File: src/rtl/rx_sync_ctrl.sv
// rx_sync_ctrl
// Sits between the RX gearbox and the block-lock FSM of a 10GBASE-R PCS
// receive path. It forwards sync headers to the lock FSM and turns lock-FSM
// slip requests into single gearbox slip pulses. After each slip it blanks
// headers for a holdoff window while the gearbox settles, and it tracks the
// current bit offset. If a full sweep of every offset gives no lock, it
// restarts the lock FSM.
//
// Ports
//   i_clk, i_reset_n     clock; asynchronous active-low reset
//   i_hdr_valid, i_hdr   header strobe and header from the gearbox
//   i_slip               slip request from the lock FSM (1-cycle pulse)
//   i_block_lock         block_lock level from the lock FSM
//   o_hdr_valid, o_hdr   gated, registered header path to the lock FSM
//   o_gb_slip            1-cycle slip pulse to the gearbox
//   o_bit_offset         current alignment offset, 0..NUM_OFFSETS-1
//   o_lock_restart       1-cycle pulse on FAIL entry: lock FSM back to RESET_CNT
//   o_align_fail         high while in FAIL
//   o_slip_total         lifetime slip count, saturating at 16'hFFFF
//
// Build option: define RX_SYNC_CTRL_STATS_EN to include the slip counter.
// Without it, o_slip_total is tied to 0.
//
// state   | meaning
// --------+--------------------------------------------------------------
// SEARCH  | forwarding headers, waiting for a slip request or for lock
// HOLDOFF | after a slip; the next SLIP_HOLDOFF header beats are dropped
// LOCKED  | lock FSM reports block_lock; headers forwarded
// FAIL    | full sweep gave no lock; headers blocked for FAIL_WAIT cycles

module rx_sync_ctrl #(
    parameter int HDR_WIDTH    = 2,
    parameter int NUM_OFFSETS  = 66,
    parameter int SLIP_HOLDOFF = 4,
    parameter int FAIL_WAIT    = 16
) (
    input  logic                 i_clk,
    input  logic                 i_reset_n,
    input  logic                 i_hdr_valid,
    input  logic [HDR_WIDTH-1:0] i_hdr,
    input  logic                 i_slip,
    input  logic                 i_block_lock,
    output logic                 o_hdr_valid,
    output logic [HDR_WIDTH-1:0] o_hdr,
    output logic                 o_gb_slip,
    output logic [6:0]           o_bit_offset,
    output logic                 o_lock_restart,
    output logic                 o_align_fail,
    output logic [15:0]          o_slip_total
);

    localparam int HOLD_W = $clog2(SLIP_HOLDOFF + 1);
    localparam int FAIL_W = $clog2(FAIL_WAIT + 1);

    localparam logic [HOLD_W-1:0] HOLD_LOAD  = HOLD_W'(SLIP_HOLDOFF);
    localparam logic [FAIL_W-1:0] FAIL_LOAD  = FAIL_W'(FAIL_WAIT);
    localparam logic [6:0]        OFF_LAST   = 7'(NUM_OFFSETS - 1);
    localparam logic [6:0]        SWEEP_FULL = 7'(NUM_OFFSETS);

    typedef enum logic [1:0] {
        SEARCH  = 2'd0,
        HOLDOFF = 2'd1,
        LOCKED  = 2'd2,
        FAIL    = 2'd3
    } state_t;

    state_t              state;
    state_t              state_nxt;
    logic [6:0]          sweep;
    logic [6:0]          sweep_nxt;
    logic [6:0]          offset_nxt;
    logic [HOLD_W-1:0]   hold_cnt;
    logic [HOLD_W-1:0]   hold_nxt;
    logic [FAIL_W-1:0]   fail_cnt;
    logic [FAIL_W-1:0]   fail_nxt;
    logic                fwd;
    logic                slip_fire;
    logic                restart_fire;

    always_comb begin
        state_nxt    = state;
        sweep_nxt    = sweep;
        offset_nxt   = o_bit_offset;
        hold_nxt     = hold_cnt;
        fail_nxt     = fail_cnt;
        fwd          = 1'b0;
        slip_fire    = 1'b0;
        restart_fire = 1'b0;

        case (state)
            SEARCH: begin
                fwd = 1'b1;
                // A slip request wins over a simultaneous lock indication.
                if (i_slip) begin
                    slip_fire = 1'b1;
                    sweep_nxt = sweep + 7'd1;
                end else if (i_block_lock) begin
                    state_nxt = LOCKED;
                    sweep_nxt = '0;
                end
            end
            LOCKED: begin
                fwd = 1'b1;
                // Losing lock through a slip starts a fresh sweep at 1.
                if (i_slip) begin
                    slip_fire = 1'b1;
                    sweep_nxt = 7'd1;
                end else if (!i_block_lock) begin
                    state_nxt = SEARCH;
                    sweep_nxt = '0;
                end
            end
            HOLDOFF: begin
                // Counted in header beats; idle cycles stretch the window.
                if (i_hdr_valid) begin
                    if (hold_cnt <= HOLD_W'(1)) begin
                        state_nxt = SEARCH;
                        hold_nxt  = '0;
                    end else begin
                        hold_nxt = hold_cnt - HOLD_W'(1);
                    end
                end
            end
            FAIL: begin
                if (fail_cnt <= FAIL_W'(1)) begin
                    state_nxt = SEARCH;
                    sweep_nxt = '0;
                    fail_nxt  = '0;
                end else begin
                    fail_nxt = fail_cnt - FAIL_W'(1);
                end
            end
            default: begin
                state_nxt = SEARCH;
            end
        endcase

        if (slip_fire) begin
            offset_nxt = (o_bit_offset == OFF_LAST) ? 7'd0 : o_bit_offset + 7'd1;
            if (sweep_nxt == SWEEP_FULL) begin
                state_nxt    = FAIL;
                fail_nxt     = FAIL_LOAD;
                restart_fire = 1'b1;
            end else begin
                state_nxt = HOLDOFF;
                hold_nxt  = HOLD_LOAD;
            end
        end
    end

    always_ff @(posedge i_clk or negedge i_reset_n) begin
        if (!i_reset_n) begin
            state          <= SEARCH;
            sweep          <= '0;
            hold_cnt       <= '0;
            fail_cnt       <= '0;
            o_hdr_valid    <= 1'b0;
            o_hdr          <= '0;
            o_gb_slip      <= 1'b0;
            o_bit_offset   <= '0;
            o_lock_restart <= 1'b0;
            o_align_fail   <= 1'b0;
        end else begin
            state          <= state_nxt;
            sweep          <= sweep_nxt;
            hold_cnt       <= hold_nxt;
            fail_cnt       <= fail_nxt;
            o_hdr_valid    <= fwd && i_hdr_valid;
            if (fwd && i_hdr_valid) begin
                o_hdr <= i_hdr;
            end
            o_gb_slip      <= slip_fire;
            o_bit_offset   <= offset_nxt;
            o_lock_restart <= restart_fire;
            o_align_fail   <= (state_nxt == FAIL);
        end
    end

`ifdef RX_SYNC_CTRL_STATS_EN
    logic [15:0] slip_total;

    always_ff @(posedge i_clk or negedge i_reset_n) begin
        if (!i_reset_n) begin
            slip_total <= '0;
        end else if (slip_fire && (slip_total != 16'hFFFF)) begin
            slip_total <= slip_total + 16'd1;
        end
    end

    assign o_slip_total = slip_total;
`else
    assign o_slip_total = '0;
`endif

endmodule
File: config.mk
export PLATFORM = ihp-sg13g2
export DESIGN_NAME = rx_sync_ctrl
export DESIGN_NICKNAME = d
export VERILOG_FILES = /design/src/rtl/rx_sync_ctrl.sv
export SDC_FILE = /design/constraint.sdc
export NUM_CORES = 1
export LEC_CHECK = 0
export ABC_AREA = 1
export BUFFER_PORTS_ARGS = -buffer_cell sg13g2_buf_2
export CORE_MARGIN = 24
export CORE_UTILIZATION = 54
export DETAILED_ROUTE_END_ITERATION = 8
export PLACE_DENSITY = 0.84
export SYNTH_ARGS = -nofsm -noshare
export SYNTH_HDL_FRONTEND = slang
export SYNTH_SLANG_ARGS = --single-unit
File: constraint.sdc
create_clock -name i_clk -period 1.4 [get_ports i_clk]
set_input_delay 0.07 -clock i_clk [delete_from_list [all_inputs] [get_ports i_clk]]
set_output_delay 0.07 -clock i_clk [all_outputs]
set_load 0.01 [all_outputs]
After elaboration in Yosys (flattened, before gate mapping)
Index checks and enable logic that the tools add are counted.

word-level totals
  bits in registers = 30

cells by class
  $add $sub $neg = 4
  $lt $le $gt $ge = 2
  eq/ne operators = 6
  mux-type cells = 31
  reduce and logical (&&, ||, !) cells = 3

operators by type and width
  operator                                                        count
  two-way mux 7 bit                                               6
  case mux 7 bit (3 select lines)                                 1
  two-way mux 5 bit                                               4
  two-way mux 2 bit                                               9
  two-way mux 3 bit                                               5
  adder 7 x 1 -> 7 bit, second input constant                     2
  == test 7 bit, second input constant                            2
  case mux 2 bit (4 select lines)                                 1
  == test 2 bit, second input constant                            3
  less-or-equal comparator 5 x 1 -> 1 bit, second input constant  1
  two-way mux 1 bit                                               5
  subtractor 5 x 1 -> 5 bit, second input constant                1
  less-or-equal comparator 3 x 1 -> 1 bit, second input constant  1
  subtractor 3 x 1 -> 3 bit, second input constant                1
  == test 2 x 1 -> 1 bit, second input constant                   1
  zero test 2 bit                                                 1
  OR reduction 2 bit                                              1
  logical AND 1 bit                                               1

Depth between registers and ports, before layout
Gate-level depths: netlist of the first run.

  depth after elaboration = 7
  gate-level depth with buffers = 12
  gate-level depth less buffers = 12

Worst setup path before layout of the first run
No wires, ideal clock.

  kind = register to register
  start = register state[0]
  end = register fail_cnt[2]
  setup time = 119 ps
  arrival = 1,133 ps
  required time = 1,281 ps
  path slack = 148 ps
  cell stages (with the launch flop) = 12
  clock period less this slack = 1,252 ps
  cell sequence = dfrbpq_1 nand2_2 inv_2 nand4_1 nand2_2 nor2_1 nor2_2 nand3_1 nor2_2 nand3_1 nand2_2 nor2_1

on the way
  longest elaborated chain between the ends = 5
  elaborated cells on any way between the ends = 10
  classes of those cells = eq/ne: 3; mux: 5; reduce/logical: 2

RTL lines
  what                                              line  source
  start: declaration                                67    state_t state;
  start signal: assignment                          164   state <= state_nxt;
  == test 2 bit or zero test 2 bit (tied branches)  90    case (state)
  case mux 7 bit (3 select lines)                   90
  == test 7 bit                                     140   if (sweep_nxt == SWEEP_FULL) begin
  two-way mux 5 bit                                 140
  two-way mux 5 bit (*)                             138   if (slip_fire) begin
  via fail_nxt[2]                                   75    logic [FAIL_W-1:0] fail_nxt;
  end signal: assignment                            167   fail_cnt <= fail_nxt;
  end: declaration                                  74    logic [FAIL_W-1:0] fail_cnt;

The timed path passes the listed nets; every way through them passes the cells marked *.
A chain may end at the register's enable or synchronous reset.

Final worst setup path of the first run
  start = register state[0]
  end = register o_bit_offset[6]

on the way
  longest elaborated chain between the ends = 3
  elaborated cells on any way between the ends = 4
  classes of those cells = eq/ne: 1; mux: 1; reduce/logical: 2

RTL lines
  what                                              line  source
  == test 2 bit or zero test 2 bit (tied branches)  90
  OR reduction 2 bit (no line) (*)                  --
  two-way mux 1 bit (*)                             --
  via slip_fire                                     77    logic slip_fire;
  end signal: assignment                            173   o_bit_offset <= offset_nxt;
  end: declaration                                  46    output logic [6:0] o_bit_offset,

Marks and branches as above.

==> metrics.md, run 1 <==
| Metric | Value |
|---|---|
| Total track usage | just over 5% |
| DP Area | 3100 µm² |
| CP Launch Type | flop |
| Post-synth top area share | between 50% and 60% |
| WS Path Type | reg -> reg |
| Final hold violations | 0 |
| Critical Path, Cell by Cell | buf_2, nor2_2, inv_1, nor2_1, nand3_1, nor2b_2, nand2_1, nor2b_1, inv_1, o21ai_1, a21oi_1 |
| Share of cells above drive strength 1 | 28.4% |
| CTS tree | built |
| Hold/Removal Path Class | in -> reg |
| Period utilisation layout | between 90% and 100% |
| Core area | between 4000 and 5000 µm² |
| Top Ports | 36 |
| Top post-synthesis cells by count | nand2_1, dfrbpq_1, inv_1 |
| Max Fclk | approximately 760 MHz |
| # Max-Cap Violations | 0 |
| Inst Count DP | 221 |
| Remaining antenna violation count | 0 |
| DR vias | roughly 1,300 |
| Mean Syn Cell Area | 14.9 µm² |
| Diode count | 0 |
| DPL Wire Length | 3750 µm |
| Final Max Slew Viols | 0 |
| WHS | between 0.05 and 0.06 ns |
| Clock buffer depth | 2 |
| Peak supply drop | just over 10 mV |
| Slew HR | roughly 91% |
| Port bufs | 19 |
| Final core occ | approximately 69% |
| Max Clock Skew | between 0.003 and 0.004 ns |
| Top-count cell post-synth | nand2_1 |
| Sequential-to-total area share from yosys stat | between 50 and 60% |
| Largest area contributor in the netlist | dfrbpq_1 |
| Max incr delay on CP | 0.20 ns |
| Starting DRC count in detailed routing | 84 |
| Nets | between 200 and 300 |
| Metal2 wire length | ~3000 µm |
| Max-fanout violation count | 0 |
| Primary FF master, synth | dfrbpq_1 |
| Worst path bufs/invs | 3 |
| Vias in the first global route | ~1,300 |
| Starting density of the core | ~57% |
| TritonRoute pass-1 iters | 4 |
| Cell Rows | 18 |
| Cts-stage hold buffer count | 0 |
| Register bit count reported by yosys | 30 |
| Die area | about 14,000 µm² |
| Largest net degree at the start of global routing | 9 |
| Family with the most delay on the worst path | simple AND/OR/NAND/NOR gates |
| Final setup fails | 0 |
| PD cells | around 930 nW/µm² |
| Synth cell types | 23 |
| Post-Syn Area | 2810 µm² |
| Metal3 wire len | between 1500 and 2000 µm |
| DIE WIDTH | roughly 120 µm |
| Total Wirelength | ~5000 µm |
| DR WL Metal4 | between 100 and 150 µm |
| First-pass GRT wire length | a little under 8000 µm |
| Max FO, Critical Path | 5 |
| Grt total ovfl | 0 |
| Outcome | complete, no violations |
| Routed WL per cell | 20.7 µm |
| Initial antenna violation count | 0 |
| Global placement routability congestion | 0.529 |
| Filler Cell Count | ~260 |
| Most area-consuming cells after synthesis | dfrbpq_1, nand2_1, inv_1 |
| Clock slew at reported path FFs | 0.04 ns |
| Cells after Synth | about 190 |
| Top cell by count, worst path | inv_1 |
| Worst skew pair latency | 0.22 ns |
| Leak | roughly 110 nW |
| RSZ-0062 raised after global routing | true |
| CTS Buf Count | 9 |
| Synthesis Warnings | 1 |
| Synth-to-layout area growth | 20.2% |
| Routed vias/inst | ~5.2 |
| Final Instance Area | between 3000 and 4000 µm² |
| Sink Count | 30 |
| Final cell count without fillers | 243 |
| Crit path DAT | 1.41 ns |
| CTS Root Cell | buf_4 |
| Worst Max-Slew Pin Slew | approximately 0.22 ns |
| Total power | ~3.1 mW |
| Critical Path RT | 1.50 ns |
| Tmin final | 1.31 ns |
| DR DRC count | 0 |
| Tap Cells | 0 |
| Worst path slowest cell | dfrbpq_2 |
| DIE HEIGHT | ~120 µm |
| H-Tree Depth | 3 |
| Crit. End Element | flop |
## power by group
| part | switching, mW | total, mW | internal, mW |
|---|---|---|---|
| Clock | 0.192 | 0.431 | 0.238 |
| Combinational | 0.511 | 0.928 | 0.418 |
| Sequential | 0.150 | 1.78 | 1.63 |
| Total | 0.853 | 3.14 | 2.29 |
## placed cells by master (no fill, tap or decap), drive strengths merged, types with 5 or more instances in the layout
| master | count |
|---|---|
| xnor2 | 5 |
| tielo | 16 |
| nor2b | 8 |
| nand3 | 12 |
| buf | 53 |
| nand2 | 36 |
| nor2 | 20 |
| o21ai | 11 |
| dfrbpq | 30 |
| inv | 30 |
| a21oi | 8 |
## worst paths after layout
kind / endpoint / slack, ns / cells after the start / start
max: o_bit_offset[6]$_DFFE_PN0P_ / 0.09 / 11 / state[0]$_DFF_PN0_
max reg2reg: o_bit_offset[6]$_DFFE_PN0P_ / 0.09 / 11 / state[0]$_DFF_PN0_
min in group asynchronous: state[1]$_DFF_PN0_ / 0.07 / 1 / i_reset_n
max in group asynchronous: sweep[0]$_DFF_PN0_ / 1.04 / 2 / i_reset_n
min reg2reg: o_bit_offset[3]$_DFFE_PN0P_ / 0.31 / 1 / o_bit_offset[3]$_DFFE_PN0P_
min: o_hdr[1]$_DFFE_PN0P_ / 0.05 / 2 / i_hdr[1]
## metal layers
metal   global-route usage, %  share of wire [%]  vias up
Metal4                 0.0990                2.6        0
Metal3                   7.12                 38       31
Metal1                      -                  -      694
Metal2                   13.9                 59      530
Metal5                      0                  0        -
## final cells by class
type                    instances  area [µm²]  area share (%)
clock buffers                   9         131            3.86
clock inverters                 2        10.9           0.322
inverters                      28         161            4.77
multi-input cells             114        1110            32.8
flip-flops and latches         30        1480            43.8
tie cells                      16         116            3.43
repair buffers                 44         374            11.1
## per-stage QoR
| stage | worst slack [ns] | TNS, ns |
|---|---|---|
| after global routing | -0.0734 | -0.493 |
| after floorplan | 0.148 | 0 |
| after global placement | 0.0765 | 0 |
| final | 0.0903 | 0 |
| after CTS | 0.0246 | 0 |
| after detailed placement | 0.0172 | 0 |
## registers in the layout, indices dropped and copies added, names as in the netlist, 2 cells and up
signal,cells
o_bit_offset,7
sweep,7
fail_cnt,5
hold_cnt,3
o_hdr,2
state,2
## repair_timing
action,CTS,global route
gates cloned,0,0
setup buffers,3,9
pin swaps,2,11
setup endpoints to repair,1,12
gates resized for setup,1,22
## kinds of logic (layout without fill, tap and decap cells)
kind of cell / Yosys count / in the layout / share of synthesized area, %
buf+inv: 44 / 83 / 9.67
xor+xnor: 8 / 8 / 4.13
flops: 30 / 30 / 52.2
mux: 2 / 2 / 1.29
simple gates: 85 / 85 / 26.3
other cells: 1 / 16 / 0.258
compound gates: 19 / 19 / 6.13
Power figures use the tool's default switching activity.
==> inputs of run 2 (changes only) <==
BUFFER_PORTS_ARGS = -buffer_cell sg13g2_buf_4   (was -buffer_cell sg13g2_buf_2)
CORE_MARGIN = 22   (was 24)
==> run 2 against run 1 <==
- register-to-register slack lost 0.11 ns
- the run now ends with setup timing unresolved
- global-route usage up 0.49 points
- setup slack got worse by 0.11 ns
- cell count is 0.82% higher
- sequential share of layout area fell by 1.2 points
==> metrics.md, run 2 (synthesized netlist as in run 1, its figures left out) <==
| Metric | Value |
|---|---|
| Outcome | finished, violations left (was complete, no violations) |
| Violated checks | setup timing |
| Crit path DAT | 1.51 ns (was 1.41 ns) |
| CP Launch Type | flop (unchanged) |
| Reg2reg start | sweep[0]$_DFF_PN0_ (was state[0]$_DFF_PN0_) |
| WS Path Type | reg -> reg (unchanged) |
| Slew HR | 91.6% (was 91.2%) |
| Nets | 252 (was 250) |
| Max Fclk | 706 MHz (was 764 MHz) |
| Share of cells above drive strength 1 | 23.3% (was 28.4%) |
| Period utilisation layout | 101% (was 93.6%) |
| Critical Path RT | 1.49 ns (was 1.50 ns) |
| Worst skew pair latency | 0.22 ns (about the same) |
| Initial antenna violation count | 0 (unchanged) |
| Tmin final | 1.42 ns (was 1.31 ns) |
| PD cells | 916 nW/µm² (was 929 nW/µm²) |
| Crit. End Element | flop (unchanged) |
| Vias in the first global route | 1,319 (was 1,291) |
| Hold/Removal Path Class | in -> reg (unchanged) |
| Area occupied by multi-input gates | 1090 µm² (was 1110 µm²) |
| Largest net degree at the start of global routing | 9 (unchanged) |
| Metal2 wire length | 2890 µm (was 2980 µm) |
| Peak supply drop | 5.49 mV (was 10.1 mV) |
| Sink Count | 30 (unchanged) |
| CTS tree | built (unchanged) |
| DR DRC count | 0 (unchanged) |
| Worst Max-Slew Pin Slew | 0.212 ns (was 0.221 ns) |
| WHS | 0.0473 ns (was 0.0514 ns) |
| CTS Buf Count | 9 (unchanged) |
| Leak | 110 nW (about the same) |
| Starting density of the core | 57.4% (unchanged) |
| Total Wirelength | 5230 µm (was 5030 µm) |
| RSZ-0062 raised after global routing | true (unchanged) |
| Clock slew at reported path FFs | 0.04 ns (about the same) |
| Final core occ | 70.7% (was 69.0%) |
| Final Max Slew Viols | 0 (unchanged) |
| DR WL Metal4 | 352 µm (was 129 µm) |
| Tap Cells | 0 (unchanged) |
| Core area | 4900 µm² (unchanged) |
| Max-fanout violation count | 0 (unchanged) |
| Metal3 wire len | 1990 µm (was 1920 µm) |
| Starting DRC count in detailed routing | 94 (was 84) |
| # Max-Cap Violations | 0 (unchanged) |
| Die area | 13,500 µm² (was 14,400 µm²) |
| Most frequent cells in the layout | nand2_1, buf_4, inv_1, dfrbpq_1, buf_1 (was inv_1, nand2_1, dfrbpq_1, buf_2, buf_1) |
| R2R setup slack | -0.02 ns (was 0.09 ns) |
| Routed vias/inst | 5.42 (was 5.16) |
| Cell Rows | 18 (unchanged) |
| Worst Slack Setup Final | -0.0168 ns (was 0.0903 ns) |
| Final hold violations | 0 (unchanged) |
| Clock buffer depth | 2 (unchanged) |
| Final setup fails | 4 (was 0) |
| Synth-to-layout area growth | 23.1% (was 20.2%) |
| TritonRoute pass-1 iters | 6 (was 4) |
| Setup TNS | -0.0501 ns (was 0 ns) |
| Routed WL per cell | 21.4 µm (was 20.7 µm) |
| Port bufs | 19 (unchanged) |
| DPL Wire Length | 3830 µm (was 3750 µm) |
| CP startpoint | sweep[0]$_DFF_PN0_ (was state[0]$_DFF_PN0_) |
| HP Start | i_hdr[0] (was i_hdr[1]) |
| DIE WIDTH | 116 µm (was 120 µm) |
| Register area | 1480 µm² (about the same) |
| First-pass GRT wire length | 8120 µm (was 7850 µm) |
| Filler Cell Count | 231 (was 256) |
| Remaining antenna violation count | 0 (unchanged) |
| H-Tree Depth | 3 (unchanged) |
| DIE HEIGHT | 116 µm (was 120 µm) |
| Global placement routability congestion | 0.494 (was 0.529) |
| Largest regs | o_bit_offset x7, sweep x7, fail_cnt x5 (unchanged) |
| Total track usage | 5.57% (was 5.08%) |
| Top Ports | 36 (unchanged) |
| Grt total ovfl | 0 (unchanged) |
| Diode count | 0 (unchanged) |
| Max Clock Skew | 0.00472 ns (was 0.00375 ns) |
| Max FO, Critical Path | 5 (unchanged) |
| DR vias | 1,329 (was 1,255) |
| CTS Root Cell | buf_4 (unchanged) |
-- run 2: path summary, 6_finish.rpt --
path | cells past startpoint | end
min in group asynchronous | 1 | fail_cnt[0]$_DFF_PN0_
max in group asynchronous | 2 | hold_cnt[2]$_DFF_PN0_
min | 2 | o_hdr[0]$_DFFE_PN0P_
max | 13 | fail_cnt[2]$_DFF_PN0_
max reg2reg | 13 | fail_cnt[2]$_DFF_PN0_
min reg2reg | 2 | sweep[6]$_DFF_PN0_
-- run 2: through the flow --
step           total power, mW  cell area (µm²)  worst slack [ns]  cells
6_report                  3.18             3470           -0.0168    245
5_1_grt                   3.36             3470            -0.138    245
4_1_cts                   3.15             3380            0.0129    237
3_5_place_dp              2.69             3180           -0.0282    219
3_3_place_gp              2.65             3180            0.0629    219
2_1_floorplan             2.32             2920             0.148    204
-- run 2: power by group --
group	total, mW	switching (mW)	internal, mW
logic	0.948	0.491	0.458
clock network	0.438	0.199	0.239
registers	1.79	0.161	1.63
total	3.18	0.851	2.32
-- run 2: cell type report --
type / count / share of cell area [%]
clock buffers: 9 / 3.77
clock inverters: 2 / 0.314
inverters: 28 / 4.55
multi-input cells: 114 / 31.4
flip-flops and latches: 30 / 42.6
tie cells: 16 / 3.35
repair buffers: 46 / 14.1
-- run 2: critical path: stages (launching register included) --
cell and delay [ns]:
dfrbpq_2 0.20, nand2_2 0.07, nor3_2 0.14, buf_1 0.11, buf_1 0.07, buf_1 0.06
buf_1 0.07, nand3_1 0.14, nand2_2 0.07, nor2_2 0.05, nand3_1 0.06, buf_4 0.11
nand2_2 0.08, nor2_1 0.06
-- run 2: per-layer routing --
metal | vias to the layer above | global-route usage (%) | part of all wire, %
Metal1 | 702 | - | -
Metal2 | 569 | 14.9 | 55
Metal3 | 58 | 8.12 | 38
Metal4 | 0 | 0.174 | 6.7
Metal5 | - | 0 | 0
-- run 2: timing repair --
item / 4_1_cts / 5_1_grt
pin swaps: 2 / 8
endpoints found under the setup margin: 6 / 12
setup buffers: 7 / 8
gates cloned: 0 / 0
hold buffers: 0 / 0
gates resized for setup: 2 / 8
==> inputs of run 3 (changes only) <==
PLACE_DENSITY = 0.85   (was 0.84)
==> run 3 against run 2 <==
- the flow now finishes without violations
- die area unchanged
- critical path depth decreased by 3
- design area decreased by 1.5%
- clock-buffer cell count unchanged
- largest cell class unchanged
==> metrics.md, run 3 (synthesized netlist as in run 1, its figures left out) <==
| Metric | Value |
|---|---|
| Outcome | complete, no violations (was finished, violations left) |
| DP Area | 3200 µm² (was 3180 µm²) |
| GRT busiest layer | Metal2 (unchanged) |
| Largest net degree at the start of global routing | 9 (unchanged) |
| Slew HR | 90.4% (was 91.6%) |
| Tmin final | 1.40 ns (was 1.42 ns) |
| Largest regs | o_bit_offset x7, sweep x7, fail_cnt x5 (unchanged) |
| Max-fanout violation count | 0 (unchanged) |
| DIE HEIGHT | 116 µm (unchanged) |
| Top Ports | 36 (unchanged) |
| Max Clock Skew | 0.00681 ns (was 0.00472 ns) |
| Worst path slowest cell | nand4_1 (was dfrbpq_2) |
| Crit path depth | 10 (was 13) |
| Period utilisation layout | 99.7% (was 101%) |
| DPL Wire Length | 3880 µm (was 3830 µm) |
| Remaining antenna violation count | 0 (unchanged) |
| Metal4 Track Usage GR | 0% (was 0.174%) |
| Final hold violations | 0 (unchanged) |
| Routed WL per cell | 21.8 µm (was 21.4 µm) |
| Grt Metal2 use | 14.5% (was 14.9%) |
| # Max-Cap Violations | 0 (unchanged) |
| Worst skew pair latency | 0.22 ns (about the same) |
| TritonRoute pass-1 iters | 4 (was 6) |
| Max Fclk | 716 MHz (was 706 MHz) |
| Worst path bufs/invs | 1 (was 5) |
| Place WS | 0.0286 ns (was -0.0282 ns) |
| Initial antenna violation count | 0 (unchanged) |
| Crit. End Element | flop (unchanged) |
| Grt total ovfl | 0 (unchanged) |
| Cells on worst reg2reg path | 10 (was 13) |
| WS Path Type | reg -> reg (unchanged) |
| Worst Slack Setup Final | 0.00354 ns (was -0.0168 ns) |
| Port bufs | 19 (unchanged) |
| Vias in the first global route | 1,260 (was 1,319) |
| Final setup fails | 0 (was 4) |
| Worst Max-Slew Pin Slew | 0.240 ns (was 0.212 ns) |
| Family with the most delay on the worst path | simple AND/OR/NAND/NOR gates (unchanged) |
| R2R setup slack | 0.004 ns (was -0.02 ns) |
| CTS Root Cell | buf_4 (unchanged) |
| DIE WIDTH | 116 µm (unchanged) |
| CTS tree | built (unchanged) |
| Max incr delay on CP | 0.23 ns (was 0.20 ns) |
| DR DRC count | 0 (unchanged) |
| Top cell by count, worst path | nor2_1 (was buf_1) |
| Reg2reg start | sweep[0]$_DFF_PN0_ (unchanged) |
| Total Wirelength | 5220 µm (was 5230 µm) |
| Clock slew at reported path FFs | 0.04 ns (about the same) |
| RSZ-0062 raised after global routing | true (unchanged) |
| Diode count | 0 (unchanged) |
| Total track usage | 5.48% (was 5.57%) |
| Leak | 111 nW (was 110 nW) |
| Peak supply drop | 4.16 mV (was 5.49 mV) |
| CP Launch Type | flop (unchanged) |
| Routed vias/inst | 5.35 (was 5.42) |
| Core area | 4900 µm² (unchanged) |
| Share of cells above drive strength 1 | 23.8% (was 23.3%) |
| PD cells | 927 nW/µm² (was 916 nW/µm²) |
| Synth-to-layout area growth | 21.3% (was 23.1%) |
| Final Max Slew Viols | 0 (unchanged) |
| Metal3 Track Usage GR | 8.20% (was 8.12%) |
| Clock buffer depth | 2 (unchanged) |
| Starting density of the core | 57.4% (unchanged) |
| DR vias | 1,279 (was 1,329) |
| Starting DRC count in detailed routing | 84 (was 94) |
| Cell Rows | 18 (unchanged) |
| Max FO, Critical Path | 5 (unchanged) |
| Final Instance Area | 3410 µm² (was 3470 µm²) |
| Hold/Removal Path Class | in -> async (was in -> reg) |
| H-Tree Depth | 3 (unchanged) |
| CTS Buf Count | 9 (unchanged) |
| Most frequent cells in the layout | buf_4, nand2_1, inv_1, dfrbpq_1, buf_1 (was nand2_1, buf_4, inv_1, dfrbpq_1, buf_1) |
| Worst reg2reg path endpoint | o_align_fail$_DFF_PN0_ (was fail_cnt[2]$_DFF_PN0_) |
| Critical Path, Cell by Cell | nand2_2, nor3_2, nand4_1, nor2_1, nor2_1, nor2_2, nor2b_2, nand3_1, buf_2, a21oi_1 (was nand2_2, nor3_2, buf_1, buf_1, buf_1, buf_1, nand3_1, nand2_2, nor2_2, nand3_1, buf_4, nand2_2, nor2_1) |
| Sink Count | 30 (unchanged) |
| Crit path DAT | 1.48 ns (was 1.51 ns) |
| Global placement routability congestion | 0.495 (was 0.494) |
| Commonest non-fill, non-tap cell in the layout | buf_4 |
| Tap Cells | 0 (unchanged) |
| Nets | 246 (was 252) |
| Die area | 13,500 µm² (unchanged) |
| First-pass GRT wire length | 8080 µm (was 8120 µm) |
| Critical Path RT | 1.49 ns (about the same) |
-- run 3: changes by cell type in the layout (fill, tap and decap cells not counted) --
cell | previous run | this run
nor2_2 | 10 | 8
dfrbpq_1 | 27 | 26
nand2_1 | 30 | 28
buf_2 | 1 | 2
nor2_1 | 10 | 12
nor2b_1 | 5 | 6
dfrbpq_2 | 3 | 4
nand2_2 | 6 | 8
nor2b_2 | 3 | 2
buf_4 | 30 | 29
buf_1 | 24 | 18
-- run 3: what timing repair did --
item,4_1_cts,5_1_grt
endpoints found under the hold margin,0,0
hold buffers,0,0
setup endpoints to repair,0,12
setup buffers,0,6
resized for setup,0,11
-- run 3: cell type report --
class | count | area [µm²]
Clock inverter | 2 | 10.9
Inverter | 28 | 158
Multi-Input combinational cell | 114 | 1080
Timing Repair Buffer | 40 | 439
Fill cell | 242 | 1480
Sequential cell | 30 | 1480
Tie cell | 16 | 116
Clock buffer | 9 | 131
-- run 3: report_power, final --
group,total (mW),internal (mW),switching [mW]
logic,0.944,0.447,0.497
clock network,0.437,0.239,0.198
registers,1.78,1.63,0.155
total,3.17,2.32,0.850
-- run 3: worst max path at each step --
stage | start | endpoint | slack (ns)
detailed placement | sweep[0]$_DFF_PN0_ | o_align_fail$_DFF_PN0_ | 0.03
finish | sweep[0]$_DFF_PN0_ | o_align_fail$_DFF_PN0_ | 0.004
floorplan | state[0]$_DFF_PN0_ | fail_cnt[2]$_DFF_PN0_ | 0.15
global route | sweep[1]$_DFF_PN0_ | fail_cnt[0]$_DFF_PN0_ | -0.11
CTS | sweep[0]$_DFF_PN0_ | o_align_fail$_DFF_PN0_ | 0.01
global placement | sweep[0]$_DFF_PN0_ | fail_cnt[2]$_DFF_PN0_ | 0.08
-- run 3: per-stage QoR --
step / total power [mW] / TNS [ns] / util, % / cells / hold WS (ns)
detailed placement: 2.70 / 0 / 65.3 / 222 / 0.270
finish: 3.17 / 0 / 69.7 / 239 / 0.0500
CTS: 3.15 / 0 / 68.2 / 233 / 0.0483
floorplan: 2.32 / 0 / - / 204 / 0.167
global placement: 2.67 / 0 / 65.3 / 222 / 0.271
global route: 3.35 / -0.740 / 69.7 / 239 / 0.0326
-- run 3: layer usage --
metal,part of all wire (%),vias up,wire [µm]
Metal2,58,562,3030
Metal3,40,27,2080
Metal4,2.0,0,107
Metal1,-,690,-
Metal5,0,-,0
